## src/rtl/regfile_sb_pkg.sv

```systemverilog
// Shared defaults and encodings for the register file with busy scoreboard.
package regfile_sb_pkg;

  localparam int DW_DEF = 16;
  localparam int AW_DEF = 3;

  localparam int R0          = 0;
  localparam int RET_REG_DEF = 3;

  localparam logic IDLE = 1'b0;
  localparam logic PEND = 1'b1;

endpackage

```

## src/rtl/regfile_sb_rdport.sv

```systemverilog
// One combinational read port: hardwired zero, write bypass, busy lookup.
module regfile_sb_rdport
  import regfile_sb_pkg::*;
#(
  parameter int DW      = DW_DEF,
  parameter int AW      = AW_DEF,
  parameter bit ZERO_R0 = 1'b1,
  parameter bit BYPASS  = 1'b1
) (
  input  logic [AW-1:0]          raddr,
  input  logic [(2**AW)*DW-1:0]  regs_flat,
  input  logic [2**AW-1:0]       busy,
  input  logic                   wen,
  input  logic [AW-1:0]          waddr,
  input  logic [DW-1:0]          wdata,
  output logic [DW-1:0]          rdata,
  output logic                   rbusy
);

  always_comb begin
    rdata = regs_flat[int'(raddr)*DW +: DW];
    rbusy = (busy[raddr] == PEND);
    if (ZERO_R0 && int'(raddr) == R0) begin
      rdata = '0;
      rbusy = 1'b0;
    end else if (BYPASS && wen && waddr == raddr) begin
      rdata = wdata;
      rbusy = 1'b0;
    end
  end

endmodule

```

## src/rtl/regfile_sb.sv

```systemverilog
// Register file with NREAD read ports, one write port and a per-register
// busy scoreboard set at issue and cleared at writeback.
module regfile_sb
  import regfile_sb_pkg::*;
#(
  parameter int DW      = DW_DEF,
  parameter int AW      = AW_DEF,
  parameter int NREAD   = 2,
  parameter bit ZERO_R0 = 1'b1,
  parameter bit BYPASS  = 1'b1,
  parameter int RET_REG = RET_REG_DEF
) (
  input  logic                clk,
  input  logic                rst_n,
  input  logic [NREAD*AW-1:0] raddr,
  output logic [NREAD*DW-1:0] rdata,
  output logic [NREAD-1:0]    rbusy,
  input  logic                wen,
  input  logic [AW-1:0]       waddr,
  input  logic [DW-1:0]       wdata,
  input  logic                iss_en,
  input  logic [AW-1:0]       iss_addr,
  output logic                iss_ready,
  output logic [2**AW-1:0]    busy_vec,
  output logic [DW-1:0]       ret_val
);

  localparam int NREG = 2**AW;
  localparam logic [AW-1:0] RET_IDX = AW'(RET_REG);

  logic [DW-1:0]      regs_q [NREG];
  logic [DW-1:0]      regs_d [NREG];
  logic [NREG-1:0]    busy_q;
  logic [NREG-1:0]    busy_d;
  logic [NREG*DW-1:0] regs_flat;
  logic               wr_ok;

  assign wr_ok = wen && !(ZERO_R0 && int'(waddr) == R0);

  always_comb begin
    for (int k = 0; k < NREG; k++) regs_d[k] = regs_q[k];
    if (wr_ok) regs_d[waddr] = wdata;
  end

  assign iss_ready = (ZERO_R0 && int'(iss_addr) == R0)
                   ? 1'b1
                   : (busy_q[iss_addr] == IDLE);

  // A new issue supersedes a same-cycle writeback to the same register.
  always_comb begin
    busy_d = busy_q;
    for (int k = 0; k < NREG; k++) begin
      if (iss_en && iss_ready && iss_addr == AW'(k)
          && !(ZERO_R0 && k == R0))
        busy_d[k] = PEND;
      else if (wen && waddr == AW'(k))
        busy_d[k] = IDLE;
    end
  end

  always_ff @(posedge clk or negedge rst_n) begin
    if (!rst_n) begin
      for (int k = 0; k < NREG; k++) regs_q[k] <= '0;
      busy_q <= '0;
    end else begin
      for (int k = 0; k < NREG; k++) regs_q[k] <= regs_d[k];
      busy_q <= busy_d;
    end
  end

  for (genvar g = 0; g < NREG; g++) begin : g_flat
    assign regs_flat[g*DW +: DW] = regs_q[g];
  end

  for (genvar i = 0; i < NREAD; i++) begin : g_rd
    regfile_sb_rdport #(
      .DW      (DW),
      .AW      (AW),
      .ZERO_R0 (ZERO_R0),
      .BYPASS  (BYPASS)
    ) u_rd (
      .raddr     (raddr[i*AW +: AW]),
      .regs_flat (regs_flat),
      .busy      (busy_q),
      .wen       (wen),
      .waddr     (waddr),
      .wdata     (wdata),
      .rdata     (rdata[i*DW +: DW]),
      .rbusy     (rbusy[i])
    );
  end

  assign busy_vec = busy_q;
  assign ret_val  = (ZERO_R0 && RET_REG == R0) ? '0 : regs_q[RET_IDX];

endmodule

```

## config.mk

```make
export PLATFORM = asap7
export DESIGN_NAME = regfile_sb
export DESIGN_NICKNAME = d
export VERILOG_FILES = /design/src/rtl/regfile_sb_pkg.sv /design/src/rtl/regfile_sb_rdport.sv /design/src/rtl/regfile_sb.sv
export SDC_FILE = /design/constraint.sdc
export NUM_CORES = 1
export LEC_CHECK = 0
export BUFFER_PORTS_ARGS = -buffer_cell BUFx2_ASAP7_75t_R
export CAP_MARGIN = 20
export CORE_UTILIZATION = 60
export CORNER = BC
export CTS_CLUSTER_DIAMETER = 15
export DETAILED_ROUTE_END_ITERATION = 16
export GPL_TIMING_DRIVEN = 0
export PLACE_DENSITY_LB_ADDON = 0.08
export SLEW_MARGIN = 0
export SYNTH_ARGS = -nofsm -noshare
export SYNTH_HDL_FRONTEND = slang
export SYNTH_SLANG_ARGS = --single-unit
```

## constraint.sdc

```tcl
# times in ps, capacitances in fF
create_clock -name clk -period 290 [get_ports clk]
set_input_delay 0 -clock clk [delete_from_list [all_inputs] [get_ports clk]]
set_output_delay 0 -clock clk [all_outputs]
set_load 3 [all_outputs]
```

-- Word-level counts from Yosys, hierarchy flattened
Index checks and enable logic that the tools add are counted.
Widths: inputs -> output; s select.
- register bits: 135
- logic and storage cells: 103
- bits of input ports: 32
- equality and inequality tests: 16
- mux-type cells: 32
- $lt $le $gt $ge: 5
- bitwise gates (word level): 2
- reductions and logical operators: 31
- shift operators: 2
- operators by type and width (cell ; number):
    $shiftx 128x8->16 ; 2
    $bwmux 128 ; 1
    $mux 16 ; 5
    $demux 16 s3 ; 1
    $eq 3x3->1 const B ; 8
    $mux 1 ; 22
    $logic_and 1x1->1 ; 19
    $reduce_bool 2->1 ; 7
    $eq 3x2->1 const B ; 4
    $logic_not 3->1 ; 4
    $lt 3x4->1 const B ; 3
    $bmux 1 s3 ; 3
    $eq 3x1->1 const B ; 2
    $eq 3x3->1 ; 2
    $ge 4x4->1 const B ; 1
    $lt 4x1->1 const B ; 1
    $not 3->4 ; 1
    $logic_not 1->1 ; 1
    $not 1->1 ; 1

-- Logic depth before layout (Yosys ltp)
Gate-level depths: netlist of run 1.
- depth in word-level cells: 7
- depth in mapped cells: 8
- gate-level depth less buffers: 5

-- Hierarchy
Synthesis of run 1 repeated with hierarchy kept, for this count alone.
- cell total of the unflattened synthesis: 1015
- area, all modules: 126.627 um^2
- by module, submodules not included (module ; instances ; area an instance (um^2) ; cells an instance):
    regfile_sb ; 1 ; 79.855 ; 551
    regfile_sb_rdport ; 2 ; 23.386 ; 232

-- Least setup slack after synthesis of run 1
OpenSTA, ideal clock, no wires.
- path kind: input -> output
- from: input port waddr[1]
- to: output port rdata[21]
- setup slack: 141.8 ps
- path buffers: 3
- arrival: 148.2 ps
- cell stages on the path: 8
- data required time: 290.0 ps
- cells stage by stage: BUFx6f > XOR2x1 > OR4x1 > BUFx6f > NAND2x2 > BUFx6f > OA33x2 > OA211x2
- word-level cells in the longest chain between the ends: 4
- ends and longest elaborated chain (item ; line ; source):
    from (decl) ; regfile_sb.sv:19 ; input logic [AW-1:0] waddr,
    $eq 3x3->1 ; regfile_sb_rdport.sv:26 ; end else if (BYPASS && wen && waddr == raddr) begin
    $logic_and 1x1->1 ; regfile_sb_rdport.sv:26 ;
    $mux 16 ; regfile_sb_rdport.sv:26 ;
    $mux 16 ; regfile_sb_rdport.sv:23 ; if (ZERO_R0 && int'(raddr) == R0) begin
    to (decl) ; regfile_sb.sv:16 ; output logic [NREAD*DW-1:0] rdata,
No other way between the ends.

-- Worst setup path in the final report of run 1
- from: register regs_q (netlist bit regs_flat[85])
- to: output port rdata[21]
- word-level cells in the longest chain between the ends: 3
- ends and longest elaborated chain (item ; line ; source):
    from (decl) ; regfile_sb.sv:31 ; logic [DW-1:0] regs_q [NREG];
    $shiftx 128x8->16 ; regfile_sb_rdport.sv:21 ; rdata = regs_flat[int'(raddr)*DW +: DW];
    $mux 16 ; regfile_sb_rdport.sv:26 ;
    $mux 16 ; regfile_sb_rdport.sv:23 ;
No other way between the ends.

==> summary.md, run 1 <==
| Metric | Value |
|---|---|
| Status | completed |
| Num CTS Buffers | 17 |
| Final worst slack | 63.33 ps |
| Fmax | about 4.4 GHz |
| Delay-heaviest family, CP | compound AO/OA/AOI/OAI gates |
| TNS Setup | 0 ps |
| Initial cell density of the core | 60.66% |
| Global-route wire length before repair | 5180 um |
| Post-CTS Setup Repair Bufs | 0 |
| Placeable core region | between 150 and 200 um2 |
| Crit end category | output port |
| Chip width | around 16 um |
| Slowest CP cell | DFFASRHQNx1 |
| Starting DRT DRC Count | about 330 |
| Detailed placement HPWL | about 2500 um |
| Die Area | ~260 um2 |
| # DRC | 0 |
| Pin count of the biggest net entering global routing | 52 |
| Area Overhead vs Synth | 21.67% |
| Site Rows | 52 |
| Synth Cell Area | between 100 and 150 um2 |
| Primary FF master, synth | DFFASRHQNx1 |
| Clk root buf | BUFx4 |
| Critical path's largest stage delay | ~52 ps |
| Worst vdd ir | 0.005195 V |
| PD cells | ~17000 nW/um2 |
| Gpl congestion | 0.6604 |
| Layout Skew | 0 ps |
| Routed len/inst | 2.531 um |
| Worst path bufs/invs | 1 |
| Most used cell, CP | OA211x2 |
| CP required | approximately 290 ps |
| Minimum clock period | roughly 230 ps |
| Synth top area cells | DFFASRHQNx1, AO21x1, OA211x2 |
| CP startpoint kind | flop |
| Synth cell types | 28 |
| Fraction of registers with async set or reset after synthesis | 100.0% |
| Leak Pwr | approximately 76 nW |
| Area leader, netlist | DFFASRHQNx1 |
| Class of the worst hold path | in -> reg |
| Synthesized area per cell | around 0.12 um2 |
| Worst skew pair latency | roughly 62 ps |
| Die height | 16.14 um |
| Crit path DAT | around 230 ps |
| Fin nets | roughly 1300 |
| Gr ovfl total | 0 |
| DRT Wirelength | ~3500 um |
| Crit Path Max Fanout | 3 |
| Commonest cells in the netlist | AO21x1, DFFASRHQNx1, NAND2x1, NOR2x1, BUFx2 |
| Post-synth top area share | between 30% and 40% |
| Vias in the first global route | ~9400 |
| Layout cell share with drive strength beyond 1 | a little under two fifths |
| Fin crit share | a little under 80% |
| Top-count cell post-synth | AO21x1 |
| Register bit total from synthesis | 119 |
| Via count | 10767 |
| All-Layer GR Usage | 16.09% |
| IO Pins | about 90 |
| # clock sinks | between 100 and 150 |
| Max-cap violations | 0 |
| Drt first pass iters | 4 |
| Worst path cell trace | NAND2x1, OA211x2, OA33x2, OA211x2, BUFx2 |
| Antenna diodes | 0 |
| IO Port Bufs | 67 |
| CTS tree | built |
| Final Hold Fails | 0 |
| WS Path Type | reg -> out |
| Clock slew seen by the registers of the worst setup and hold paths | between 10 and 15 ps |
| Seq/Total Area, Yosys | a little under two fifths |
| Setup Viol. Count Final | 0 |
| Synth Warn # | 1 |
| Place WS | about 110 ps |
| RSZ-0062 raised after global routing | no |
| Slew Limit Fails | 0 |
| Post-DR vias/cell | between 7 and 8 |
| Max Root-Sink Buffers | 2 |
| Worst slew pin tran | around 120 ps |
| Syn Inst Count | between 900 and 1000 |
| Slew HR | roughly 62% |
| ANT nets after route | 0 |
| H-Tree Depth | 4 |
## state kept, by name, indices dropped and copies added (netlist names)
signal     flops
ret_val       16
regs_flat     96
busy_vec       7
## tightest hold or removal path, delay by kind of cell
family                 cells  cell delay [ps]
AO/OA/AOI/OAI              1               18
buffers and inverters      4               58
## power by group
group / switching (mW) / internal, mW
registers: 0.142 / 0.715
clock network: 0.307 / 0.399
logic: 0.431 / 0.479
## final timing paths
kind	start	to	slack, ps	depth (start not counted)
worst min-delay path	wdata[10]	regs_flat[42]	2	5
worst min register to register	busy_vec[6]	busy_vec[6]	41	1
worst max-delay path	regs_flat[85]	rdata[21]	63	5
max in group asynchronous	rst_n	regs_flat[32]	162	8
worst max register to register	busy_vec[4]	busy_vec[4]	154	5
min in group asynchronous	rst_n	regs_flat[68]	7	6
## logic make-up (layout without fill, tap and decap cells)
kind of cell    Yosys count  after routing  share of synthesized area, %
xor+xnor                  9              9                         1.239
simple gates            317            317                         23.43
other cells               2            120                       0.07288
buf+inv                 216            414                         11.13
compound gates          303            303                         26.55
flops                   119            119                         37.58
## layer usage
metal | wire length (um) | vias up | GRT usage (%)
M4 | 560 | 123 | 3.930
M6 | 2 | 0 | 0
M5 | 93 | 4 | 3.552
M2 | 1103 | 5807 | 37.70
M7 | 0 | - | 0
M1 | - | 3730 | -
M3 | 1749 | 1103 | 33.31
## placed cells by master, fill, tap and decap left out, types with 2 or more instances in the layout
cell type / synthesis / final
BUFx2: 107 / 270
AO21x1: 127 / 127
DFFASRHQNx1: 119 / 119
TIEHIx1: 1 / 119
NAND2x1: 113 / 113
NOR2x1: 110 / 110
INVx1: 99 / 99
OA211x2: 90 / 90
OA21x2: 48 / 48
OR3x1: 36 / 36
AO221x1: 29 / 29
AND3x1: 22 / 22
AND2x2: 17 / 17
BUFx10: 0 / 16
AND4x1: 10 / 10
BUFx6f: 6 / 6
BUFx3: 4 / 5
INVx4: 0 / 5
XNOR2x2: 4 / 4
OR4x1: 4 / 4
OAI21x1: 4 / 4
INVx5: 0 / 4
XOR2x1: 3 / 3
OA33x2: 3 / 3
BUFx8: 0 / 3
XOR2x2: 2 / 2
AO32x1: 2 / 2
AND5x1: 2 / 2
INVx3: 0 / 2
BUFx16f: 0 / 2
## per-stage QoR
stage / power (mW) / hold slack, ps / utilization (%) / instance area, um2 / std cells
after floorplan: 1.535 / -16.90 / - / 125.2 / 1084
after global placement: 1.705 / 25.93 / 67.27 / 133.1 / 1255
after detailed placement: 1.712 / 9.449 / 67.60 / 133.8 / 1257
after CTS: 2.456 / 0.1102 / 73.81 / 146.0 / 1386
after global routing: 2.526 / 0.5468 / 73.81 / 146.0 / 1386
final: 2.473 / 1.863 / 73.81 / 146.0 / 1386
## final cells by class
class / instances / area [um2]
flip-flops and latches: 119 / 45.11
multi-input cells: 629 / 61.48
well taps: 104 / 3.033
tie cells: 120 / 5.249
fillers: 1080 / 51.83
inverters: 99 / 4.330
plain buffers: 117 / 9.025
repair buffers: 166 / 12.61
clock buffers: 20 / 3.893
clock inverters: 12 / 1.312
## what timing repair did
item	in CTS	in global routing
gates resized for setup	0	0
hold endpoints to repair	187	0
hold buffers	97	0
Power figures use the tool's default switching activity.
==> inputs of run 2 (changes only) <==
--- a/config.mk
+++ b/config.mk
@@ -7,7 +7,7 @@
 export LEC_CHECK = 0
 export BUFFER_PORTS_ARGS = -buffer_cell BUFx2_ASAP7_75t_R
 export CAP_MARGIN = 20
-export CORE_UTILIZATION = 60
+export CORE_UTILIZATION = 54
 export CORNER = BC
 export CTS_CLUSTER_DIAMETER = 15
 export DETAILED_ROUTE_END_ITERATION = 16
==> constraint.sdc (replaced) <==
# times in ps, capacitances in fF
create_clock -name clk -period 198 [get_ports clk]
set_input_delay 0 -clock clk [delete_from_list [all_inputs] [get_ports clk]]
set_output_delay 0 -clock clk [all_outputs]
set_load 3 [all_outputs]
==> run 2 against run 1 <==
Against the previous run:
- the flow now finishes with violations (hold timing, setup timing)
- design area is 6.9% higher
- global-route usage shrank 0.19 points
- critical endpoint unchanged
- sequential share of layout area is 2.0 points lower
- combinational power increased by 81%
- first-iteration DRC count grew 4.0%
- critical path type unchanged
- worst hold slack worse by 3.2 ps
==> summary.md, run 2 (same netlist as run 1, synthesis figures left out) <==
| Metric | Value |
|---|---|
| Post-route cell area | 156.2 um2 (+6.9%) |
| Num CTS Buffers | 17 (unchanged) |
| Design Power | 3.931 mW (+59%) |
| Crit path DAT | 219 ps (-7 ps) |
| Site Rows | 54 (+3.8%) |
| Slew Limit Fails | 0 (unchanged) |
| Fin cells | 1474 (+6.3%) |
| Critical path's largest stage delay | 50 ps (about the same) |
| Final Hold Fails | 2 (+2) |
| Max Root-Sink Buffers | 2 (unchanged) |
| TNS Setup | -636.8 ps (-636.8 ps) |
| Worst slew pin tran | 151.5 ps (+28.67 ps) |
| CP startpoint kind | flop |
| Sw Ratio | 34.51% (-1.1 points) |
| Slew HR | 52.66% (-9.0 points) |
| CP required | 198 ps (-92 ps) |
| Most used cell, CP | OA211x2 |
| Layout Skew | 0 ps (unchanged) |
| RSZ-0062 raised after global routing | yes |
| Setup Viol. Count Final | 35 (+35) |
| Wire length on M3 | 1911 um (+9.3%) |
| Placed cell areas | 133.9 um2 (about the same) |
| Leak Pwr | 84.98 nW (+12%) |
| Via count | 11120 (+3.3%) |
| CTS tree | built |
| Drt first pass iters | 4 (unchanged) |
| Fmax | approximately 4.6 GHz |
| DRT Wirelength | 3764 um (+7.3%) |
| Crit Path Max Fanout | 3 (unchanged) |
| Placed insts | 1261 (+0.32%) |
| Initial cell density of the core | 55.44% (-5.2 points) |
| Final worst slack | -21.29 ps (-84.62 ps) |
| Starting DRT DRC Count | 341 (+4.0%) |
| Max reg flops | 96 (unchanged) |
| Chip width | 16.91 um (+4.7%) |
| # fillers | 1210 (+12%) |
| H-Tree Depth | 4 (unchanged) |
| All-Layer GR Usage | 15.91% (-0.19 points) |
| # DRC | 0 (unchanged) |
| Detailed placement HPWL | 2526 um (+2.4%) |
| Gpl congestion | 0.6252 (-5.3%) |
| Area Overhead vs Synth | 30.09% |
| WHS | -1.368 ps (-3.231 ps) |
| Power Internal | 2.574 mW (+62%) |
| Clock power share | 26.5% (-2.0 points) |
| Routed len/inst | 2.554 um (+0.89%) |
| Global-route wire length before repair | 5546 um (+7.1%) |
| Max-cap violations | 0 (unchanged) |
| Core Util, Final | 72.12% (-1.7 points) |
| Place WS | 11.50 ps (-93.52 ps) |
| Worst skew pair latency | 62 ps (about the same) |
| IO Pins | 91 (unchanged) |
| ANT nets after route | 0 (unchanged) |
| Worst vdd ir | 0.009871 V (+90%) |
| Fin nets | 1385 (+6.5%) |
| Layout cell share with drive strength beyond 1 | 42.09% (+4.6 points) |
| Clk root buf | BUFx4 |
| Placeable core region | 216.5 um2 (+9.4%) |
| Status | complete, but fails checks |
| Fin crit share | 110.8% |
| IO Port Bufs | 67 (unchanged) |
| Class of the worst hold path | in -> async |
| Sequential Power Share | 31.5% (-3.2 points) |
| Commonest cells after routing, fill and taps aside | BUFx2, AO21x1, DFFASRHQNx1, TIEHIx1, NAND2x1 |
| Violated checks | hold timing, setup timing |
| Post-DR vias/cell | 7.544 (-2.9%) |
| M4 routed WL | 571 um (+2.0%) |
| Worst path cell trace | NAND2x1, OA211x2, OA33x2, OA211x2, BUFx6f |
| PD cells | 25170 nW/um2 (+49%) |
| Antenna diodes | 0 (unchanged) |
| Minimum clock period | between 200 and 250 ps |
| Psw | 1.356 mW (+54%) |
| Crit end category | output port |
| Most common cell after layout, fill and taps aside | BUFx2 |
| Gr ovfl total | 0 (unchanged) |
| Clock slew seen by the registers of the worst setup and hold paths | 12 ps (about the same) |
| Comb power frac | 42.0% (+5.2 points) |
| Pin count of the biggest net entering global routing | 44 (-15%) |
| M2 wire length | 1185 um (+7.4%) |
| # clock sinks | 119 (unchanged) |
| Die height | 16.91 um (+4.7%) |
| Vias in the first global route | 9934 (+6.1%) |
| WS Path Type | reg -> out |
| Slowest CP cell | DFFASRHQNx1 |
| Die Area | 285.9 um2 (+9.7%) |
run 2: cell type report:
cell class	instances	area (um2)	share of cell area [%]
clock inverters	12	1.094	0.7003
flip-flops and latches	119	45.11	28.89
well taps	108	3.149	2.017
plain buffers	114	8.821	5.649
repair buffers	253	22.77	14.58
tie cells	120	5.249	3.361
multi-input cells	629	61.54	39.41
inverters	99	4.461	2.857
clock buffers	20	3.951	2.530
run 2: power by group through the flow:
stage,registers [mW],clock network [mW],logic (mW)
floorplan,1.24,0,1.01
global placement,1.27,0,1.23
detailed placement,1.27,0,1.25
CTS,1.23,1.04,1.59
global route,1.25,1.07,1.70
finish,1.24,1.04,1.65
run 2: critical path, delay by kind of cell, from the launching register on:
family,cells,cell delay [ps]
flip-flops,1,50
AO/OA/AOI/OAI,3,83
buffers and inverters,1,14
AND/OR/NAND/NOR,1,8
run 2: final timing paths:
check,startpoint,end,slack (ps),depth (start not counted)
max,regs_flat[85],rdata[21],-21,5
min,rst_n,ret_val[1],-1,5
max reg2reg,busy_vec[7],busy_vec[7],44,7
min reg2reg,busy_vec[6],busy_vec[6],41,1
max in group asynchronous,rst_n,regs_flat[70],81,7
min in group clk,wdata[14],regs_flat[30],2,5
run 2: layer usage:
layer	GRT usage (%)	share of wire, %	up-vias
M5	3.358	2.5	2
M6	0	0	0
M4	3.629	15	93
M3	34.04	51	1115
M2	36.18	31	6014
M1	-	-	3896
M7	0	0	-
run 2: timing repair:
action | 4_1_cts | 5_1_grt
hold endpoints to repair | 195 | 0
hold buffers | 98 | 0
setup endpoints to repair | 35 | 35
setup buffers | 71 | 15
pin swaps | 111 | 29
gates resized for setup | 73 | 7
==> inputs of run 3 (changes only) <==
--- a/config.mk
+++ b/config.mk
@@ -13,6 +13,7 @@
 export DETAILED_ROUTE_END_ITERATION = 16
 export GPL_TIMING_DRIVEN = 0
 export PLACE_DENSITY_LB_ADDON = 0.08
+export SKIP_LAST_GASP = 1
 export SLEW_MARGIN = 0
 export SYNTH_ARGS = -nofsm -noshare
 export SYNTH_HDL_FRONTEND = slang
==> run 3 against run 2 <==
Against the previous run:
- the flow still finishes with violations (hold timing, setup timing)
- clock-buffer cell count unchanged
- design area about the same
- sequential cell count unchanged
- sequential share of layout area about the same
- worst hold slack improved by 0.061 ps
- non-clock buffer count unchanged
- register-to-register slack about the same
- sequential power about the same
- first-iteration DRC count increased by 2.3%
- combinational power about the same
- die area unchanged
- critical path depth increased by 2
==> summary.md, run 3 (same netlist as run 1, synthesis figures left out) <==
| Metric | Value |
|---|---|
| Layout cell share with drive strength beyond 1 | 42.09% (unchanged) |
| Gr ovfl total | 0 (unchanged) |
| Violated checks | hold timing, setup timing |
| Site Rows | 54 (unchanged) |
| # fillers | 1209 (-0.083%) |
| Crit Path Max Fanout | 2 (-1) |
| Minimum clock period | 220.0 ps (+0.7496 ps) |
| Sw Ratio | 34.54% (+0.035 points) |
| WS Path Type | reg -> out |
| Area Overhead vs Synth | 30.07% (about the same) |
| Crit path DAT | 220 ps (about the same) |
| H-Tree Depth | 4 (unchanged) |
| Final worst slack | -22.03 ps (-0.7496 ps) |
| Max Root-Sink Buffers | 2 (unchanged) |
| IO Pins | 91 (unchanged) |
| Slowest CP cell | DFFASRHQNx1 |
| Class of the worst hold path | in -> async |
| Status | complete, but fails checks |
| CP startpoint kind | flop |
| Routed len/inst | 2.556 um (+0.11%) |
| Design Power | 3.932 mW (about the same) |
| Leak Pwr | 84.96 nW (about the same) |
| Layout Skew | 0 ps (unchanged) |
| Max reg flops | 96 (unchanged) |
| Worst path cell trace | BUFx3, NOR2x1, AO21x1, AO221x1, AND3x1, OA21x2, BUFx6f |
| PD cells | 25180 nW/um2 (about the same) |
| Commonest cells after routing, fill and taps aside | BUFx2, AO21x1, DFFASRHQNx1, TIEHIx1, NAND2x1 |
| Drt first pass iters | 5 (+1) |
| Sequential Power Share | 31.5% (about the same) |
| Setup Viol. Count Final | 35 (unchanged) |
| R2R cell count | 7 (unchanged) |
| Fin crit share | 111.1% (+0.38 points) |
| Clk root buf | BUFx4 |
| Placeable core region | 216.5 um2 (unchanged) |
| ANT nets after route | 0 (unchanged) |
| RSZ-0062 raised after global routing | yes |
| Psw | 1.358 mW (+0.13%) |
| Slew HR | 52.98% (+0.32 points) |
| M2 wire length | 1183 um (-0.17%) |
| # clock sinks | 119 (unchanged) |
| Die Area | 285.9 um2 (unchanged) |
| Max-cap violations | 0 (unchanged) |
| Final Hold Fails | 2 (unchanged) |
| Clock slew seen by the registers of the worst setup and hold paths | 14 ps (+2 ps) |
| M4 routed WL | 573 um (+0.35%) |
| Worst skew pair latency | 62 ps (about the same) |
| Fin nets | 1385 (unchanged) |
| Vias in the first global route | 9935 (+0.010%) |
| Reg2reg setup slack | 44 ps (about the same) |
| Num CTS Buffers | 17 (unchanged) |
| Antenna diodes | 0 (unchanged) |
| Worst slew pin tran | 150.5 ps (-1.014 ps) |
| Most common cell after layout, fill and taps aside | BUFx2 |
| Reg2reg end | busy_vec[7] |
| DRT Wirelength | 3768 um (+0.11%) |
| CTS tree | built |
| Detailed placement HPWL | 2526 um (unchanged) |
| Pin count of the biggest net entering global routing | 44 (unchanged) |
| Starting DRT DRC Count | 349 (+2.3%) |
| Reg2reg start | busy_vec[7] |
| Power Internal | 2.573 mW (about the same) |
| CP required | 198 ps (about the same) |
| Die height | 16.91 um (unchanged) |
| # DRC | 0 (unchanged) |
| IO Port Bufs | 67 (unchanged) |
| Comb power frac | 42.0% (about the same) |
| Slew Limit Fails | 0 (unchanged) |
| Placed cell areas | 133.9 um2 (unchanged) |
| Chip width | 16.91 um (unchanged) |
| WHS | -1.307 ps (+0.06128 ps) |
| Initial cell density of the core | 55.44% (unchanged) |
| Fmax | 4.545 GHz (-0.34%) |
| All-Layer GR Usage | 15.91% (unchanged) |
| Worst vdd ir | 0.009883 V (+0.12%) |
| Gpl congestion | 0.6252 (unchanged) |
| Post-DR vias/cell | 7.562 (+0.23%) |
| Global-route wire length before repair | 5546 um (unchanged) |
| Crit end category | output port |
| Clock power share | 26.5% (about the same) |
| Post-route cell area | 156.1 um2 (about the same) |
| Via count | 11146 (+0.23%) |
| Wire length on M3 | 1907 um (-0.21%) |
| Critical path's largest stage delay | 46 ps (-4 ps) |
[run 3: power groups by stage]
| stage | Sequential, mW | Combinational [mW] | Clock, mW |
|---|---|---|---|
| after floorplan | 1.24 | 1.01 | 0 |
| after global placement | 1.27 | 1.23 | 0 |
| after detailed placement | 1.27 | 1.25 | 0 |
| after CTS | 1.23 | 1.59 | 1.04 |
| after global routing | 1.25 | 1.70 | 1.07 |
| final | 1.24 | 1.65 | 1.04 |
[run 3: metal layers]
metal	track usage (%)	share of wire, %
M3	34.00	51
M6	0	0.080
M7	0	0
M4	3.643	15
M5	3.430	2.6
M2	36.15	31
[run 3: timing repair]
action	CTS	global route
setup endpoints to repair	35	35
hold endpoints to repair	195	0
gates resized for setup	73	6
setup buffers	71	15
hold buffers	98	0
pin swaps	108	29
[run 3: through the flow]
step,hold WS (ps),setup WS [ps],setup TNS (ps),util (%),cells
6_report,-1.307,-22.03,-637.2,72.11,1474
4_1_cts,0.1786,-22.70,-622.8,71.46,1460
3_5_place_dp,12.34,11.50,0,61.84,1261
3_3_place_gp,26.19,11.55,0,61.54,1259
5_1_grt,0.3224,-27.58,-825.9,72.11,1474
2_1_floorplan,-16.90,49.84,0,-,1084
[run 3: layout make-up]
| class | count | area (um2) | share of cell area [%] |
|---|---|---|---|
| Inverter | 99 | 4.461 | 2.857 |
| Multi-Input combinational cell | 629 | 61.54 | 39.42 |
| Clock buffer | 20 | 3.951 | 2.531 |
| Tie cell | 120 | 5.249 | 3.362 |
| Buffer | 114 | 8.821 | 5.649 |
| Clock inverter | 12 | 1.094 | 0.7003 |
| Sequential cell | 119 | 45.11 | 28.89 |
| Tap cell | 108 | 3.149 | 2.017 |
| Timing Repair Buffer | 253 | 22.76 | 14.58 |
[run 3: worst max-delay path by stage]
stage	endpoint	start	slack [ps]	cells past startpoint
3_5_place_dp	rdata[24]	raddr[4]	12	8
6_report	rdata[10]	regs_flat[26]	-22	7
4_1_cts	rdata[22]	regs_flat[118]	-23	5
5_1_grt	rdata[30]	regs_flat[30]	-28	6
3_3_place_gp	rdata[18]	raddr[4]	12	8
2_1_floorplan	rdata[21]	waddr[1]	50	8
[run 3: critical path, delay by kind of cell (launching register included)]
family	cells	cell delay [ps]
buffers and inverters	2	31
AO/OA/AOI/OAI	3	57
flip-flops	1	46
AND/OR/NAND/NOR	2	21
